## config.mk

```make
export PLATFORM = ihp-sg13g2
export DESIGN_NAME = wm_panel_ctrl
export DESIGN_NICKNAME = d
export VERILOG_FILES = /design/src/rtl/wm_panel_ctrl.sv
export SDC_FILE = /design/constraint.sdc
export NUM_CORES = 1
export LEC_CHECK = 0
export BUFFER_PORTS_ARGS = -buffer_cell sg13g2_buf_2
export CORE_ASPECT_RATIO = 1.4
export CORE_MARGIN = 30
export CORE_UTILIZATION = 45
export DETAILED_ROUTE_END_ITERATION = 16
export PLACE_DENSITY = 0.77
export SLEW_MARGIN = 40
export SYNTH_ARGS = -nofsm -noshare
export SYNTH_HDL_FRONTEND = slang
export SYNTH_SLANG_ARGS = --single-unit
```

## constraint.sdc

```tcl
create_clock -name clk -period 1.05 [get_ports clk]
set_input_delay 0.0525 -clock clk [delete_from_list [all_inputs] [get_ports clk]]
set_output_delay 0.0525 -clock clk [all_outputs]
set_load 0.02 [all_outputs]
```

## src/rtl/wm_panel_ctrl.sv

```systemverilog
`default_nettype none
// ============================================================================
//  Module   : wm_panel_ctrl
//  Purpose  : Front-panel controller for the washing machine FSM. Debounces
//             the start and pause buttons, issues a one-cycle start pulse and
//             a level pause, detects completion from the done flag, counts
//             completed washes (saturating) and raises a sticky fault when an
//             unpaused run exceeds the watchdog limit.
//  Ports    : clk        - system clock, rising edge
//             res        - asynchronous active-high reset
//             btn_start  - raw start/acknowledge button (asynchronous)
//             btn_pause  - raw pause/resume toggle button (asynchronous)
//             done       - completion flag from washing machine
//             start      - one-cycle start pulse
//             pause      - pause level
//             busy       - high while a wash is in progress
//             fault      - sticky watchdog fault
//             wash_count - completed washes, saturating at 255
//             led_state  - 0 idle, 1 running, 2 paused, 3 fault
//  Revision : 1.0 - initial release
// ============================================================================
module wm_panel_ctrl #(
  parameter int DEBOUNCE_CYCLES = 4,
  parameter int TIMEOUT_CYCLES  = 1000
) (
  input  logic       clk,
  input  logic       res,
  input  logic       btn_start,
  input  logic       btn_pause,
  input  logic       done,
  output logic       start,
  output logic       pause,
  output logic       busy,
  output logic       fault,
  output logic [7:0] wash_count,
  output logic [1:0] led_state
);

  localparam int c_db_w = (DEBOUNCE_CYCLES > 2) ? $clog2(DEBOUNCE_CYCLES) : 1;
  localparam int c_wd_w = $clog2(TIMEOUT_CYCLES + 1);
  localparam logic [c_db_w-1:0] c_db_last = c_db_w'(DEBOUNCE_CYCLES - 1);
  localparam logic [c_wd_w-1:0] c_wd_last = c_wd_w'(TIMEOUT_CYCLES - 1);

  typedef enum logic [2:0] {
    S_IDLE   = 3'd0,
    S_START  = 3'd1,
    S_RUN    = 3'd2,
    S_PAUSED = 3'd3,
    S_FINISH = 3'd4,
    S_FAULT  = 3'd5
  } state_t;

  // --------------------------------------------------------------------------
  // Button path: bit 0 = start button, bit 1 = pause button
  // --------------------------------------------------------------------------
  logic [1:0] w_btn_raw;
  logic [1:0] w_press;

  assign w_btn_raw = {btn_pause, btn_start};

  for (genvar gi = 0; gi < 2; gi++) begin : g_btn
    logic              sync1_q;
    logic              sync2_q;
    logic              db_q;
    logic              db_prev_q;
    logic [c_db_w-1:0] cnt_q;

    always_ff @(posedge clk or posedge res) begin
      if (res) begin
        sync1_q   <= 1'b0;
        sync2_q   <= 1'b0;
        db_q      <= 1'b0;
        db_prev_q <= 1'b0;
        cnt_q     <= '0;
      end else begin
        sync1_q   <= w_btn_raw[gi];
        sync2_q   <= sync1_q;
        db_prev_q <= db_q;
        // The counter only runs while the synchronized level disagrees with
        // the accepted level; any bounce back resets it.
        if (sync2_q == db_q) begin
          cnt_q <= '0;
        end else if (cnt_q == c_db_last) begin
          db_q  <= sync2_q;
          cnt_q <= '0;
        end else begin
          cnt_q <= cnt_q + c_db_w'(1);
        end
      end
    end

    // Only the accepted rising edge is an event; releases are silent.
    assign w_press[gi] = db_q & ~db_prev_q;
  end

  logic w_start_press;
  logic w_pause_press;

  assign w_start_press = w_press[0];
  assign w_pause_press = w_press[1];

  // --------------------------------------------------------------------------
  // Completion edge detect
  // --------------------------------------------------------------------------
  logic done_prev_q;
  logic w_done_edge;

  assign w_done_edge = done & ~done_prev_q;

  // --------------------------------------------------------------------------
  // FSM
  // --------------------------------------------------------------------------
  state_t            state_q;
  state_t            state_d;
  logic [c_wd_w-1:0] wd_q;

  always_ff @(posedge clk or posedge res) begin
    if (res) begin
      state_q     <= S_IDLE;
      done_prev_q <= 1'b0;
    end else begin
      state_q     <= state_d;
      done_prev_q <= done;
    end
  end

  always_comb begin
    state_d = state_q;
    case (state_q)
      S_IDLE: begin
        if (w_start_press) state_d = S_START;
      end
      S_START: begin
        state_d = S_RUN;
      end
      S_RUN: begin
        // Completion wins over watchdog expiry, which wins over pause.
        if (w_done_edge)            state_d = S_FINISH;
        else if (wd_q == c_wd_last) state_d = S_FAULT;
        else if (w_pause_press)     state_d = S_PAUSED;
      end
      S_PAUSED: begin
        if (w_done_edge)        state_d = S_FINISH;
        else if (w_pause_press) state_d = S_RUN;
      end
      S_FINISH: begin
        state_d = S_IDLE;
      end
      S_FAULT: begin
        if (w_start_press) state_d = S_IDLE;
      end
      default: begin
        state_d = S_IDLE;
      end
    endcase
  end

  // Watchdog counts RUN cycles only, so time spent paused does not age the
  // run. FAULT is taken at TIMEOUT_CYCLES-1, so the counter peaks at
  // TIMEOUT_CYCLES and never wraps.
  always_ff @(posedge clk or posedge res) begin
    if (res) begin
      wd_q <= '0;
    end else if (state_q == S_START) begin
      wd_q <= '0;
    end else if (state_q == S_RUN) begin
      wd_q <= wd_q + c_wd_w'(1);
    end
  end

  // --------------------------------------------------------------------------
  // Registered outputs, decoded from the next state
  // --------------------------------------------------------------------------
  logic       start_q;
  logic       pause_q;
  logic       busy_q;
  logic       fault_q;
  logic [7:0] wash_count_q;
  logic [1:0] led_state_q;
  logic [1:0] w_led_d;

  always_comb begin
    w_led_d = 2'd0;
    case (state_d)
      S_START, S_RUN: w_led_d = 2'd1;
      S_PAUSED:       w_led_d = 2'd2;
      S_FAULT:        w_led_d = 2'd3;
      default:        w_led_d = 2'd0;
    endcase
  end

  always_ff @(posedge clk or posedge res) begin
    if (res) begin
      start_q      <= 1'b0;
      pause_q      <= 1'b0;
      busy_q       <= 1'b0;
      fault_q      <= 1'b0;
      wash_count_q <= 8'd0;
      led_state_q  <= 2'd0;
    end else begin
      start_q <= (state_d == S_START);
      pause_q <= (state_d == S_PAUSED);
      // busy also covers the single FINISH cycle so it drops together with
      // the return to IDLE.
      busy_q  <= (state_d == S_START) || (state_d == S_RUN) ||
                 (state_d == S_PAUSED) || (state_d == S_FINISH);
      fault_q <= (state_d == S_FAULT);
      led_state_q <= w_led_d;
      // FINISH lasts exactly one cycle, so this increments once per wash.
      if ((state_d == S_FINISH) && (wash_count_q != 8'hFF)) begin
        wash_count_q <= wash_count_q + 8'd1;
      end
    end
  end

  assign start      = start_q;
  assign pause      = pause_q;
  assign busy       = busy_q;
  assign fault      = fault_q;
  assign wash_count = wash_count_q;
  assign led_state  = led_state_q;

endmodule
`default_nettype wire

```

After elaboration in Yosys (flattened, before gate mapping)
Cells that the tools add are included.
{"block": "op_classes", "add_sub_neg": 4, "eq_ne": 15, "n_mux": 15, "bitwise_logic": 8, "reduce_logical": 9}
{"cell": "3-bit 2-to-1 mux", "n": 7}
{"cell": "10-bit 2-to-1 mux", "n": 2}
{"cell": "3-bit one-hot mux with 5 select lines", "n": 1}
{"cell": "3-bit by 2-bit equality test with 1-bit output, second input constant", "n": 4}
{"cell": "10-bit by 1-bit adder with 10-bit output, second input constant", "n": 1}
{"cell": "10-bit equality test, second input constant", "n": 1}
{"cell": "3-bit equality test, second input constant", "n": 3}
{"cell": "8-bit by 1-bit adder with 8-bit output, second input constant", "n": 1}
{"cell": "2-bit 2-to-1 mux", "n": 4}
{"cell": "8-bit inequality test, second input constant", "n": 1}
{"cell": "3-bit by 1-bit equality test with 1-bit output, second input constant", "n": 2}
{"cell": "2-bit one-hot mux with 3 select lines", "n": 1}
{"cell": "1-bit NOT", "n": 5}
{"cell": "2-bit by 1-bit adder with 2-bit output, second input constant", "n": 2}
{"cell": "2-bit equality test, second input constant", "n": 2}
{"cell": "2-bit AND reduction", "n": 2}
{"cell": "1-bit bitwise AND", "n": 3}
{"cell": "3-bit logical NOT", "n": 1}
{"cell": "1-bit logical OR", "n": 3}
{"cell": "1-bit equality test", "n": 2}
{"cell": "2-bit nonzero test", "n": 1}
{"cell": "2-bit OR reduction", "n": 1}
{"cell": "1-bit logical AND", "n": 1}
{"block": "totals", "register_bits": 40, "in_bits": 5}

Logic depth before layout (Yosys ltp)
Gate-level depths: netlist of run 1.
{"block": "logic_depth", "word_depth": 10, "mapped_depth": 5}

Least setup slack after synthesis of run 1
No wires, ideal clock.
{"block": "synth_timing", "kind": "reg-to-reg", "startpoint": "reg wd_q[0]", "endpoint": "reg led_state_q[0], in the netlist led_state[0]", "setup_time_ns": 0.122, "arrival_time_ns": 0.930, "setup_slack_ns": -0.002, "path_stages_with_launch": 5, "path_buffers": 0, "path_cell_list": "dfrbpq_1 > nand4_1 > or4_1 > a22oi_1 > mux2_1"}
{"block": "synth_via", "elab_chain_len": 7}
{"element": "start, declared", "line_no": "115", "rtl": "logic [c_wd_w-1:0] wd_q;"}
{"element": "start signal, assigned", "line_no": "167", "rtl": "wd_q <= wd_q + c_wd_w'(1);"}
{"element": "10-bit equality test *", "line_no": "139", "rtl": "else if (wd_q == c_wd_last) state_d = S_FAULT;"}
{"element": "3-bit 2-to-1 mux *", "line_no": "139"}
{"element": "3-bit 2-to-1 mux *", "line_no": "138", "rtl": "if (w_done_edge) state_d = S_FINISH;"}
{"element": "3-bit one-hot mux with 5 select lines *", "line_no": "129", "rtl": "case (state_q)"}
{"element": "3-bit by 1-bit equality test with 1-bit output or 3-bit by 2-bit equality test with 1-bit output (tied branches)", "line_no": "184", "rtl": "case (state_d)"}
{"element": "2-bit OR reduction", "line_no": "184"}
{"element": "2-bit one-hot mux with 3 select lines *", "line_no": "184"}
{"element": "via w_led_d[0]", "line_no": "180", "rtl": "logic [1:0] w_led_d;"}
{"element": "end signal, assigned", "line_no": "208", "rtl": "led_state_q <= w_led_d;"}
{"element": "end, declared", "line_no": "179", "rtl": "logic [1:0] led_state_q;"}
The timed path passes the listed nets; every way through them passes the cells marked *.
A chain may end at the register's enable or synchronous reset.

Worst setup path in the final report of run 1
{"block": "layout_timing", "startpoint": "reg wd_q[1]", "endpoint": "reg pause_q, in the netlist pause"}
{"block": "layout_via", "elab_chain_len": 5}
{"element": "10-bit equality test", "line_no": "139"}
{"element": "3-bit 2-to-1 mux", "line_no": "139"}
{"element": "3-bit 2-to-1 mux", "line_no": "138"}
{"element": "3-bit one-hot mux with 5 select lines", "line_no": "129"}
{"element": "3-bit by 2-bit equality test with 1-bit output", "line_no": "202", "rtl": "pause_q <= (state_d == S_PAUSED);"}
{"element": "end signal, assigned", "line_no": "202"}
{"element": "end, declared", "line_no": "175", "rtl": "logic pause_q;"}
No other way between the ends.

==> impl_metrics.tcl, run 1 <==
set metrics [dict create \
    ant_nets 0 \
    die_x_um 131 \
    tns_ns 0 \
    min_to "wash_count[1]$_DFFE_PP0P_" \
    finalHoldViolations 0 \
    yosysTopAreaCellShare_pct 61.9 \
    grt_pass1_wl_um 7540 \
    rows 26 \
    drt-total-wl_um 4860 \
    fmax_ghz 0.999 \
    power.density_nw_per_um2 1140 \
    clk_latency_ns 0.22 \
    ctsLongestPathBuffers 2 \
    syn_to_final_growth_pct 20.0 \
    routed_via_density 5.76 \
    drt-pass1-iter-count 4 \
    crit_fanout 3 \
    syn_area_um2 3170 \
    crit_slowest_cell "or4_1" \
    reg2reg_from "wd_q[1]$_DFFE_PP0P_" \
    hold_start "done" \
    tritoncts "done" \
    crit_type "reg2reg" \
    ys_top_cells_by_area "dfrbpq_1, xnor2_1, mux2_1" \
    diodes 0 \
    drive_above_1_share_pct 18.5 \
    first_global_vias 1246 \
    maxCapViolCount 0 \
    reg2reg_slack_ns 0.05 \
    clkSlewWorstSetupHoldPaths_ns 0.04 \
    die-area_um2 20800 \
    seq_area_um2 1970 \
    syn_nets 165 \
    start_util_pct 45.7 \
    path_cells "nand4_1 -> or4_1 -> a22oi_1 -> buf_1 -> and2_1" \
    final_nets 229 \
    h-tree-depth 3 \
    drc 0 \
    fill_cells 378 \
    rsz0062_at_grt "yes" \
    drv_fanout 0 \
    die_h_um 159 \
    synth.largest_area_cell "dfrbpq_1" \
    ys_ff_latch 40 \
    cp-start-kind "register" \
    antenna_found_initial 0 \
    outcome "completed" \
    r2r_cells 5 \
    tap_cells 0 \
    ys_warn_count 1 \
    power_leakage_nw 216 \
    synth_cells 160 \
    relSlewSlack_pct 90.9 \
    grt-ovfl-total 0 \
    fin_crit_ns 1.00 \
    wl_per_cell_um 21.9 \
    multi_input_area_um2 1150 \
    hold_depth 5 \
    cts.sinks 40 \
    worstReg2RegEnd "pause$_DFF_PP0_" \
    clock-root-buffer "buf_4" \
    period_share_pct 95.3 \
    worstMarginPinSlew_ns 0.229 \
    grt_max_degree 9 \
    cp.arrival_ns 1.11 \
    holdWs_ns 0.141 \
    finalWeightedCongestion 0.502 \
    io_buffers 18 \
    cts-buffers-inserted 9 \
    drt-initial-drc-count 67 \
    setup_violations 0 \
    ios 19 \
    yosysSeqAreaShare_pct 61.9 \
    synth.avg_cell_area_um2 19.8 \
    hp-class "in2reg" \
    critical_path_required_ns 1.15 \
    track_usage_pct 3.24 \
    dp_hpwl_um 3710 \
    final_core_util_pct 54.8 \
    report.final.slew_viol_count 0 \
    vdd.ir_drop.worst_v 0.00410 \
    core_um2 6930 \
    cp-end-kind "register" \
    cpPeakStageDelay_ns 0.22 \
    vias 1278 \
    ys_types 24 \
    finClkSkew_ns 0.00772 \
]
-- worst max path at each step --
stage | start | endpoint | cells past startpoint
after floorplan | wd_q[0]$_DFFE_PP0P_ | led_state[0]$_DFF_PP0_ | 4
after global placement | state_q[1]$_DFF_PP0_ | wash_count[6]$_DFFE_PP0P_ | 4
after detailed placement | state_q[1]$_DFF_PP0_ | wash_count[6]$_DFFE_PP0P_ | 4
after CTS | state_q[1]$_DFF_PP0_ | wash_count[6]$_DFFE_PP0P_ | 4
after global routing | wd_q[0]$_DFFE_PP0P_ | fault$_DFF_PP0_ | 5
final | wd_q[1]$_DFFE_PP0P_ | pause$_DFF_PP0_ | 5
-- flip-flops by register name, summed over array words and instances, names as in the netlist --
| signal | flops |
|---|---|
| busy | 1 |
| done_prev_q | 1 |
| fault | 1 |
| g_btn.cnt_q | 4 |
| g_btn.db_prev_q | 2 |
| g_btn.db_q | 2 |
| g_btn.sync1_q | 2 |
| g_btn.sync2_q | 2 |
| led_state | 2 |
| pause | 1 |
| start | 1 |
| state_q | 3 |
| wash_count | 8 |
| wd_q | 10 |
-- layout make-up --
type / instances / area share [%]
Timing Repair Buffer: 54 / 12.5
Clock buffer: 9 / 3.44
Inverter: 14 / 2.01
Sequential cell: 40 / 51.7
Multi-Input combinational cell: 105 / 30.4
-- cells in the mapped netlist, drive strengths merged --
| library cell | instances |
|---|---|
| or2 | 4 |
| or4 | 2 |
| nand2 | 9 |
| and4 | 1 |
| dfrbpq | 40 |
| nor2 | 13 |
| o21ai | 6 |
| nand2b | 7 |
| nand3 | 9 |
| nand4 | 5 |
| nand3b | 4 |
| a21o | 1 |
| nor4 | 4 |
| xnor2 | 11 |
| and2 | 5 |
| mux2 | 8 |
| a21oi | 6 |
| buf | 1 |
| nor2b | 3 |
| a22oi | 2 |
| inv | 14 |
| nor3 | 5 |
-- kinds of logic (layout without fill, tap and decap cells) --
kind of cell    Yosys count  after routing  synth area share (%)
simple gates             71             71                  21.3
flops                    40             40                  61.9
compound gates           15             15                  4.52
buf+inv                  15             77                  2.64
xor+xnor                 11             11                  5.04
mux                       8              8                  4.64
-- per-stage QoR --
| step | area (µm²) | setup slack, ns | total power, W | cells |
|---|---|---|---|---|
| CTS | 3740 | 0.0275 | 0.00435 | 220 |
| global placement | 3560 | 0.00182 | 0.00370 | 207 |
| global route | 3800 | -0.0170 | 0.00456 | 222 |
| finish | 3800 | 0.0494 | 0.00434 | 222 |
| detailed placement | 3560 | -0.00237 | 0.00373 | 207 |
| floorplan | 3170 | 0.00256 | 0.00337 | 160 |
-- metal layers --
| layer | wire, µm | vias to the layer above | track usage [%] |
|---|---|---|---|
| Metal1 | - | 702 | - |
| Metal2 | 2750 | 543 | 8.71 |
| Metal3 | 1920 | 33 | 4.64 |
| Metal4 | 180 | 0 | 0.0866 |
| Metal5 | 0 | - | 0 |
-- power by group --
part	internal (W)	switching, W
Sequential	0.00261	0.000195
Clock	0.000313	0.000298
Combinational	0.000434	0.000484
Total	0.00336	0.000978
-- critical path: cells and delay by family, from the launching register on --
family / cells / cell delay, ns
buf+inv: 1 / 0.12
flops: 1 / 0.20
simple gates: 3 / 0.45
compound gates: 1 / 0.13
-- placed cells by master, fill, tap and decap left out, drive strengths merged --
cell and n:
a21o 1, a21oi 6, a22oi 2, and2 5, and4 1, buf 60, dfrbpq 40, dlygate4sd3 3
inv 14, mux2 8, nand2 9, nand2b 7, nand3 9, nand3b 4, nand4 5, nor2 13
nor2b 3, nor3 5, nor4 4, o21ai 6, or2 4, or4 2, xnor2 11
-- repair_timing --
item / 4_1_cts / 5_1_grt
hold endpoints to repair: 3 / 0
hold buffers: 3 / 0
setup endpoints to repair: 4 / 12
resized for setup: 0 / 9
pin swaps: 2 / 6
setup buffers: 1 / 2
No activity file was read; power rests on OpenSTA's default activity.
==> run 2, diff against run 1 <==
--- a/config.mk
+++ b/config.mk
@@ -11,6 +11,7 @@
 export CORE_UTILIZATION = 45
 export DETAILED_ROUTE_END_ITERATION = 16
 export PLACE_DENSITY = 0.77
+export RECOVER_POWER = 25
 export SLEW_MARGIN = 40
 export SYNTH_ARGS = -nofsm -noshare
 export SYNTH_HDL_FRONTEND = slang
==> run 2 against run 1 <==
Net effect: global-route usage is the same; clock-buffer cell count is the same; largest power group unchanged; sequential power is essentially flat; wire length shrank 0.12%; fmax is essentially flat; worst setup slack is essentially flat; register-to-register slack is essentially flat; critical endpoint unchanged; critical path depth is the same; non-clock buffer count is the same; cell count is the same; die area is the same; via count grew 0.70%.
==> impl_metrics.tcl, run 2 (synthesis gave the netlist of run 1 again) <==
set metrics [dict create \
    finalHoldViolations 0 \
    core_um2 6930 \
    rows 26 \
    drt-total-wl_um 4850 \
    die_x_um 131 \
    clkSlewWorstSetupHoldPaths_ns 0.04 \
    drive_above_1_share_pct 17.6 \
    period_share_pct 95.3 \
    final_core_util_pct 54.5 \
    ctsLongestPathBuffers 2 \
    rsz0062_at_grt "yes" \
    grt_pass1_wl_um 7540 \
    cts.sinks 40 \
    setup_violations 0 \
    crit_slowest_cell "or4_1" \
    die-area_um2 20800 \
    maxCapViolCount 0 \
    outcome "completed" \
    drt-initial-drc-count 68 \
    crit_fanout 3 \
    relSlewSlack_pct 90.9 \
    power_leakage_nw 216 \
    grt_max_degree 9 \
    fill_cells 381 \
    finalWeightedCongestion 0.502 \
    clock-root-buffer "buf_4" \
    vdd.ir_drop.worst_v 0.00508 \
    path_cells "nand4_1 -> or4_1 -> a22oi_1 -> buf_1 -> and2_1" \
    grt-ovfl-total 0 \
    tap_cells 0 \
    io_buffers 18 \
    drc 0 \
    vias 1287 \
    report.final.slew_viol_count 0 \
    cp-start-kind "register" \
    final_common_cell "dfrbpq_1" \
    diodes 0 \
    routed_via_density 5.80 \
    critical_path_required_ns 1.15 \
    power.density_nw_per_um2 1150 \
    place_inst 207 \
    finalPower_w 0.00433 \
    finClkSkew_ns 0.00772 \
    antenna_found_initial 0 \
    drv_fanout 0 \
    final_cells 222 \
    tns_ns 0 \
    first_global_vias 1246 \
    worstMarginPinSlew_ns 0.229 \
    cpPeakStageDelay_ns 0.22 \
    fin_crit_ns 1.00 \
    tritoncts "done" \
    mostFrequentLayoutCells "dfrbpq_1, buf_1, buf_2, inv_1, nor2_1" \
    dp_hpwl_um 3710 \
    h-tree-depth 3 \
    hp-class "in2reg" \
    largest_reg_flops 10 \
    fmax_ghz 0.999 \
    clk_latency_ns 0.22 \
    ant_nets 0 \
    start_util_pct 45.7 \
    cts-buffers-inserted 9 \
    die_h_um 159 \
    final_nets 229 \
    cp-end-kind "register" \
    syn_to_final_growth_pct 19.4 \
    crit_type "reg2reg" \
    wl_per_cell_um 21.9 \
    regMostFlops "wd_q" \
    drt-pass1-iter-count 4 \
    ios 19 \
    track_usage_pct 3.24 \
    cp.arrival_ns 1.11 \
]
[run 2: worst paths after layout]
| kind | endpoint | cells after the start | start | slack (ns) |
|---|---|---|---|---|
| max reg2reg | pause$_DFF_PP0_ | 5 | wd_q[1]$_DFFE_PP0P_ | 0.05 |
| min in group asynchronous | g_btn[1].sync1_q$_DFF_PP0_ | 2 | res | 0.16 |
| min reg2reg | g_btn[0].sync2_q$_DFF_PP0_ | 0 | g_btn[0].sync1_q$_DFF_PP0_ | 0.19 |
| max | pause$_DFF_PP0_ | 5 | wd_q[1]$_DFFE_PP0P_ | 0.05 |
| max in group asynchronous | wash_count[3]$_DFFE_PP0P_ | 4 | res | 0.48 |
| min | wash_count[1]$_DFFE_PP0P_ | 5 | done | 0.15 |
[run 2: stage by stage]
step	hold slack, ns	cell area [µm²]	setup WS (ns)
6_report	0.150	3780	0.0492
3_3_place_gp	0.144	3560	0.00182
2_1_floorplan	0.0847	3170	0.00256
5_1_grt	0.158	3780	-0.0170
4_1_cts	0.185	3740	0.0275
3_5_place_dp	0.145	3560	-0.00237
[run 2: worst max-delay path, delay by kind of cell, from the launching register on]
| kind | cells | cell delay (ns) |
|---|---|---|
| AOI/OAI and AO/OA | 1 | 0.13 |
| buffers and inverters | 1 | 0.12 |
| DFF | 1 | 0.20 |
| and+or+nand+nor | 3 | 0.45 |
[run 2: what timing repair did]
item,4_1_cts,5_1_grt
pin swaps,2,6
setup buffers,1,2
gates resized for setup,0,9
hold endpoints to repair,3,0
hold buffers,3,0
endpoints found under the setup margin,4,12
[run 2: where the power goes]
group	internal, W	switching, W
combinational	0.000430	0.000484
sequential	0.00261	0.000194
clock	0.000313	0.000299
total	0.00336	0.000977
[run 2: layer usage]
metal / GRT usage (%) / up-vias / routed length (µm)
Metal2: 8.71 / 551 / 2740
Metal1: - / 703 / -
Metal4: 0.0866 / 0 / 180
Metal5: 0 / - / 0
Metal3: 4.64 / 33 / 1930
[run 2: cell type report]
cell class	count	area (µm²)	share of cell area [%]
inverters	14	76.2	2.02
multi-input cells	105	1150	30.5
clock buffers	9	131	3.45
flip-flops and latches	40	1970	52.0
repair buffers	54	455	12.0
==> run 3, diff against run 2 <==
--- a/config.mk
+++ b/config.mk
@@ -10,8 +10,9 @@
 export CORE_MARGIN = 30
 export CORE_UTILIZATION = 45
 export DETAILED_ROUTE_END_ITERATION = 16
-export PLACE_DENSITY = 0.77
+export PLACE_DENSITY = 0.75
 export RECOVER_POWER = 25
+export SETUP_SLACK_MARGIN = 0.2
 export SLEW_MARGIN = 40
 export SYNTH_ARGS = -nofsm -noshare
 export SYNTH_HDL_FRONTEND = slang
==> constraint.sdc (replaced) <==
create_clock -name clk -period 1 [get_ports clk]
set_input_delay 0.05 -clock clk [delete_from_list [all_inputs] [get_ports clk]]
set_output_delay 0.05 -clock clk [all_outputs]
set_load 0.02 [all_outputs]
==> run 3 against run 2 <==
Net effect: the flow now finishes with violations (setup timing); sequential power is 6% higher; non-clock buffer count is 8 higher; clock-buffer cell count is 7 higher; clock skew is 0.0028 ns lower; final area is 5.8% higher; clock power is 26% higher; flip-flop and latch count stayed put; core utilization is 3.1 points higher; wire length is 9.4% higher; die area stayed put; sequential share of layout area is 2.3 points lower; combinational power is 23% higher; critical endpoint unchanged; highest routed layer unchanged.
==> impl_metrics.tcl, run 3 (synthesis gave the netlist of run 1 again) <==
set metrics [dict create \
    outcome "finished, violations left" \
    violations "setup timing" \
    power_leakage_nw 204 \
    critical_path_required_ns 1.11 \
    hp-class "in2async" \
    finalWeightedCongestion 0.507 \
    path_cells "nand4_1 -> or4_1 -> a22oi_1 -> buf_2 -> and2_1" \
    cp-end-kind "register" \
    core_um2 6930 \
    finalHoldViolations 0 \
    vias 1333 \
    power.internal_w 0.00372 \
    cp.arrival_ns 1.11 \
    drt-initial-drc-count 111 \
    fill_cells 381 \
    reg2reg_slack_ns -0.003 \
    ctsLongestPathBuffers 2 \
    report.final.slew_viol_count 0 \
    diodes 0 \
    tns_ns -0.00438 \
    vdd.ir_drop.worst_v 0.00942 \
    crit_slowest_cell "dfrbpq_2" \
    h-tree-depth 3 \
    dpl_worst_slack_ns -0.0169 \
    rows 26 \
    finClkSkew_ns 0.00494 \
    ios 19 \
    clock-root-buffer "buf_4" \
    largest_reg_flops 10 \
    power.density_nw_per_um2 1220 \
    cts-buffers-inserted 9 \
    cp-start-kind "register" \
    grt-ovfl-total 0 \
    period_share_pct 100 \
    wl_per_cell_um 22.4 \
    io_buffers 18 \
    final_nets 237 \
    drive_above_1_share_pct 30.0 \
    tritoncts "done" \
    p_sw_share_pct 23.5 \
    stdcell_area_um2 4000 \
    fmax_ghz 0.997 \
    maxCapViolCount 0 \
    switchingPower_w 0.00114 \
    worstMarginPinSlew_ns 0.225 \
    grt_pass1_wl_um 8370 \
    clockPowerShare_pct 15.8 \
    die-area_um2 20800 \
    syn_to_final_growth_pct 26.3 \
    regMostFlops "wd_q" \
    cpLargestDelayFamily "simple AND/OR/NAND/NOR gates" \
    cts.sinks 40 \
    start_util_pct 45.7 \
    drv_fanout 0 \
    die_x_um 131 \
    reg2reg_from "wd_q[1]$_DFFE_PP0P_" \
    crit_fanout 3 \
    track_usage_pct 3.61 \
    fin_crit_ns 1.00 \
    rsz0062_at_grt "yes" \
    mostFrequentLayoutCells "buf_1, buf_2, dfrbpq_1, inv_1, dfrbpq_2" \
    clkSlewWorstSetupHoldPaths_ns 0.04 \
    dp_hpwl_um 3790 \
    dpl_cell_area_um2 3570 \
    die_h_um 159 \
    ant_nets 0 \
    drt-pass1-iter-count 4 \
    clk_latency_ns 0.22 \
    setup_violations 2 \
    grt_max_degree 9 \
    relSlewSlack_pct 91.0 \
    drc 0 \
    worst_slack_ns -0.00316 \
    cpPeakStageDelay_ns 0.20 \
    drt-total-wl_um 5310 \
    first_global_vias 1339 \
    combinationalPowerShare_pct 23.1 \
    critPathBufInv 1 \
    final_common_cell "buf_1" \
    crit_type "reg2reg" \
    tap_cells 0 \
    antenna_found_initial 0 \
    routed_via_density 5.62 \
    pwr-share-seq_pct 61.1 \
    critPathLaunch "wd_q[1]$_DFFE_PP0P_" \
]
run 3: final cells by class:
type                    instances  area (µm²)  area share, %
flip-flops and latches         40        1980           49.6
multi-input cells             105        1200           30.1
repair buffers                 62         553           13.8
clock buffers                  16         181           4.54
inverters                      14        76.2           1.91
run 3: final timing paths:
| check | end | cells after the start |
|---|---|---|
| max in group asynchronous | wd_q[4]$_DFFE_PP0P_ | 4 |
| hold / removal | g_btn[1].cnt_q[0]$_DFF_PP0_ | 2 |
| hold reg to reg | g_btn[0].sync2_q$_DFF_PP0_ | 0 |
| setup / recovery | pause$_DFF_PP0_ | 5 |
| min in group clk | wash_count[5]$_DFFE_PP0P_ | 5 |
| setup reg to reg | pause$_DFF_PP0_ | 5 |
run 3: repair_timing:
item,CTS,global route
gates cloned,0,0
setup buffers,11,5
gates resized for setup,17,5
endpoints found under the hold margin,3,0
pin swaps,9,10
endpoints found under the setup margin,26,26
hold buffers,3,0
run 3: per-stage QoR:
step / hold slack, ns / cells / util [%] / power [W]
6_report: 0.130 / 237 / 57.7 / 0.00486
5_1_grt: 0.137 / 237 / 57.7 / 0.00509
4_1_cts: 0.0625 / 232 / 56.9 / 0.00484
3_5_place_dp: 0.142 / 202 / 51.4 / 0.00398
3_3_place_gp: 0.141 / 202 / 51.4 / 0.00395
2_1_floorplan: 0.0822 / 160 / - / 0.00359
run 3: power groups by stage:
stage	registers [W]	logic (W)	clock network, W
floorplan	0.00307	0.000521	0
global placement	0.00299	0.000956	0
detailed placement	0.00301	0.000970	0
CTS	0.00297	0.00108	0.000786
global route	0.00301	0.00123	0.000852
finish	0.00297	0.00112	0.000770
run 3: metal layers:
layer   global-route usage (%)  wire length [µm]  share of wire, %
Metal4                   0.130               309               5.8
Metal3                    5.11              2100                40
Metal5                       0                 0                 0
Metal2                    9.74              2900                55
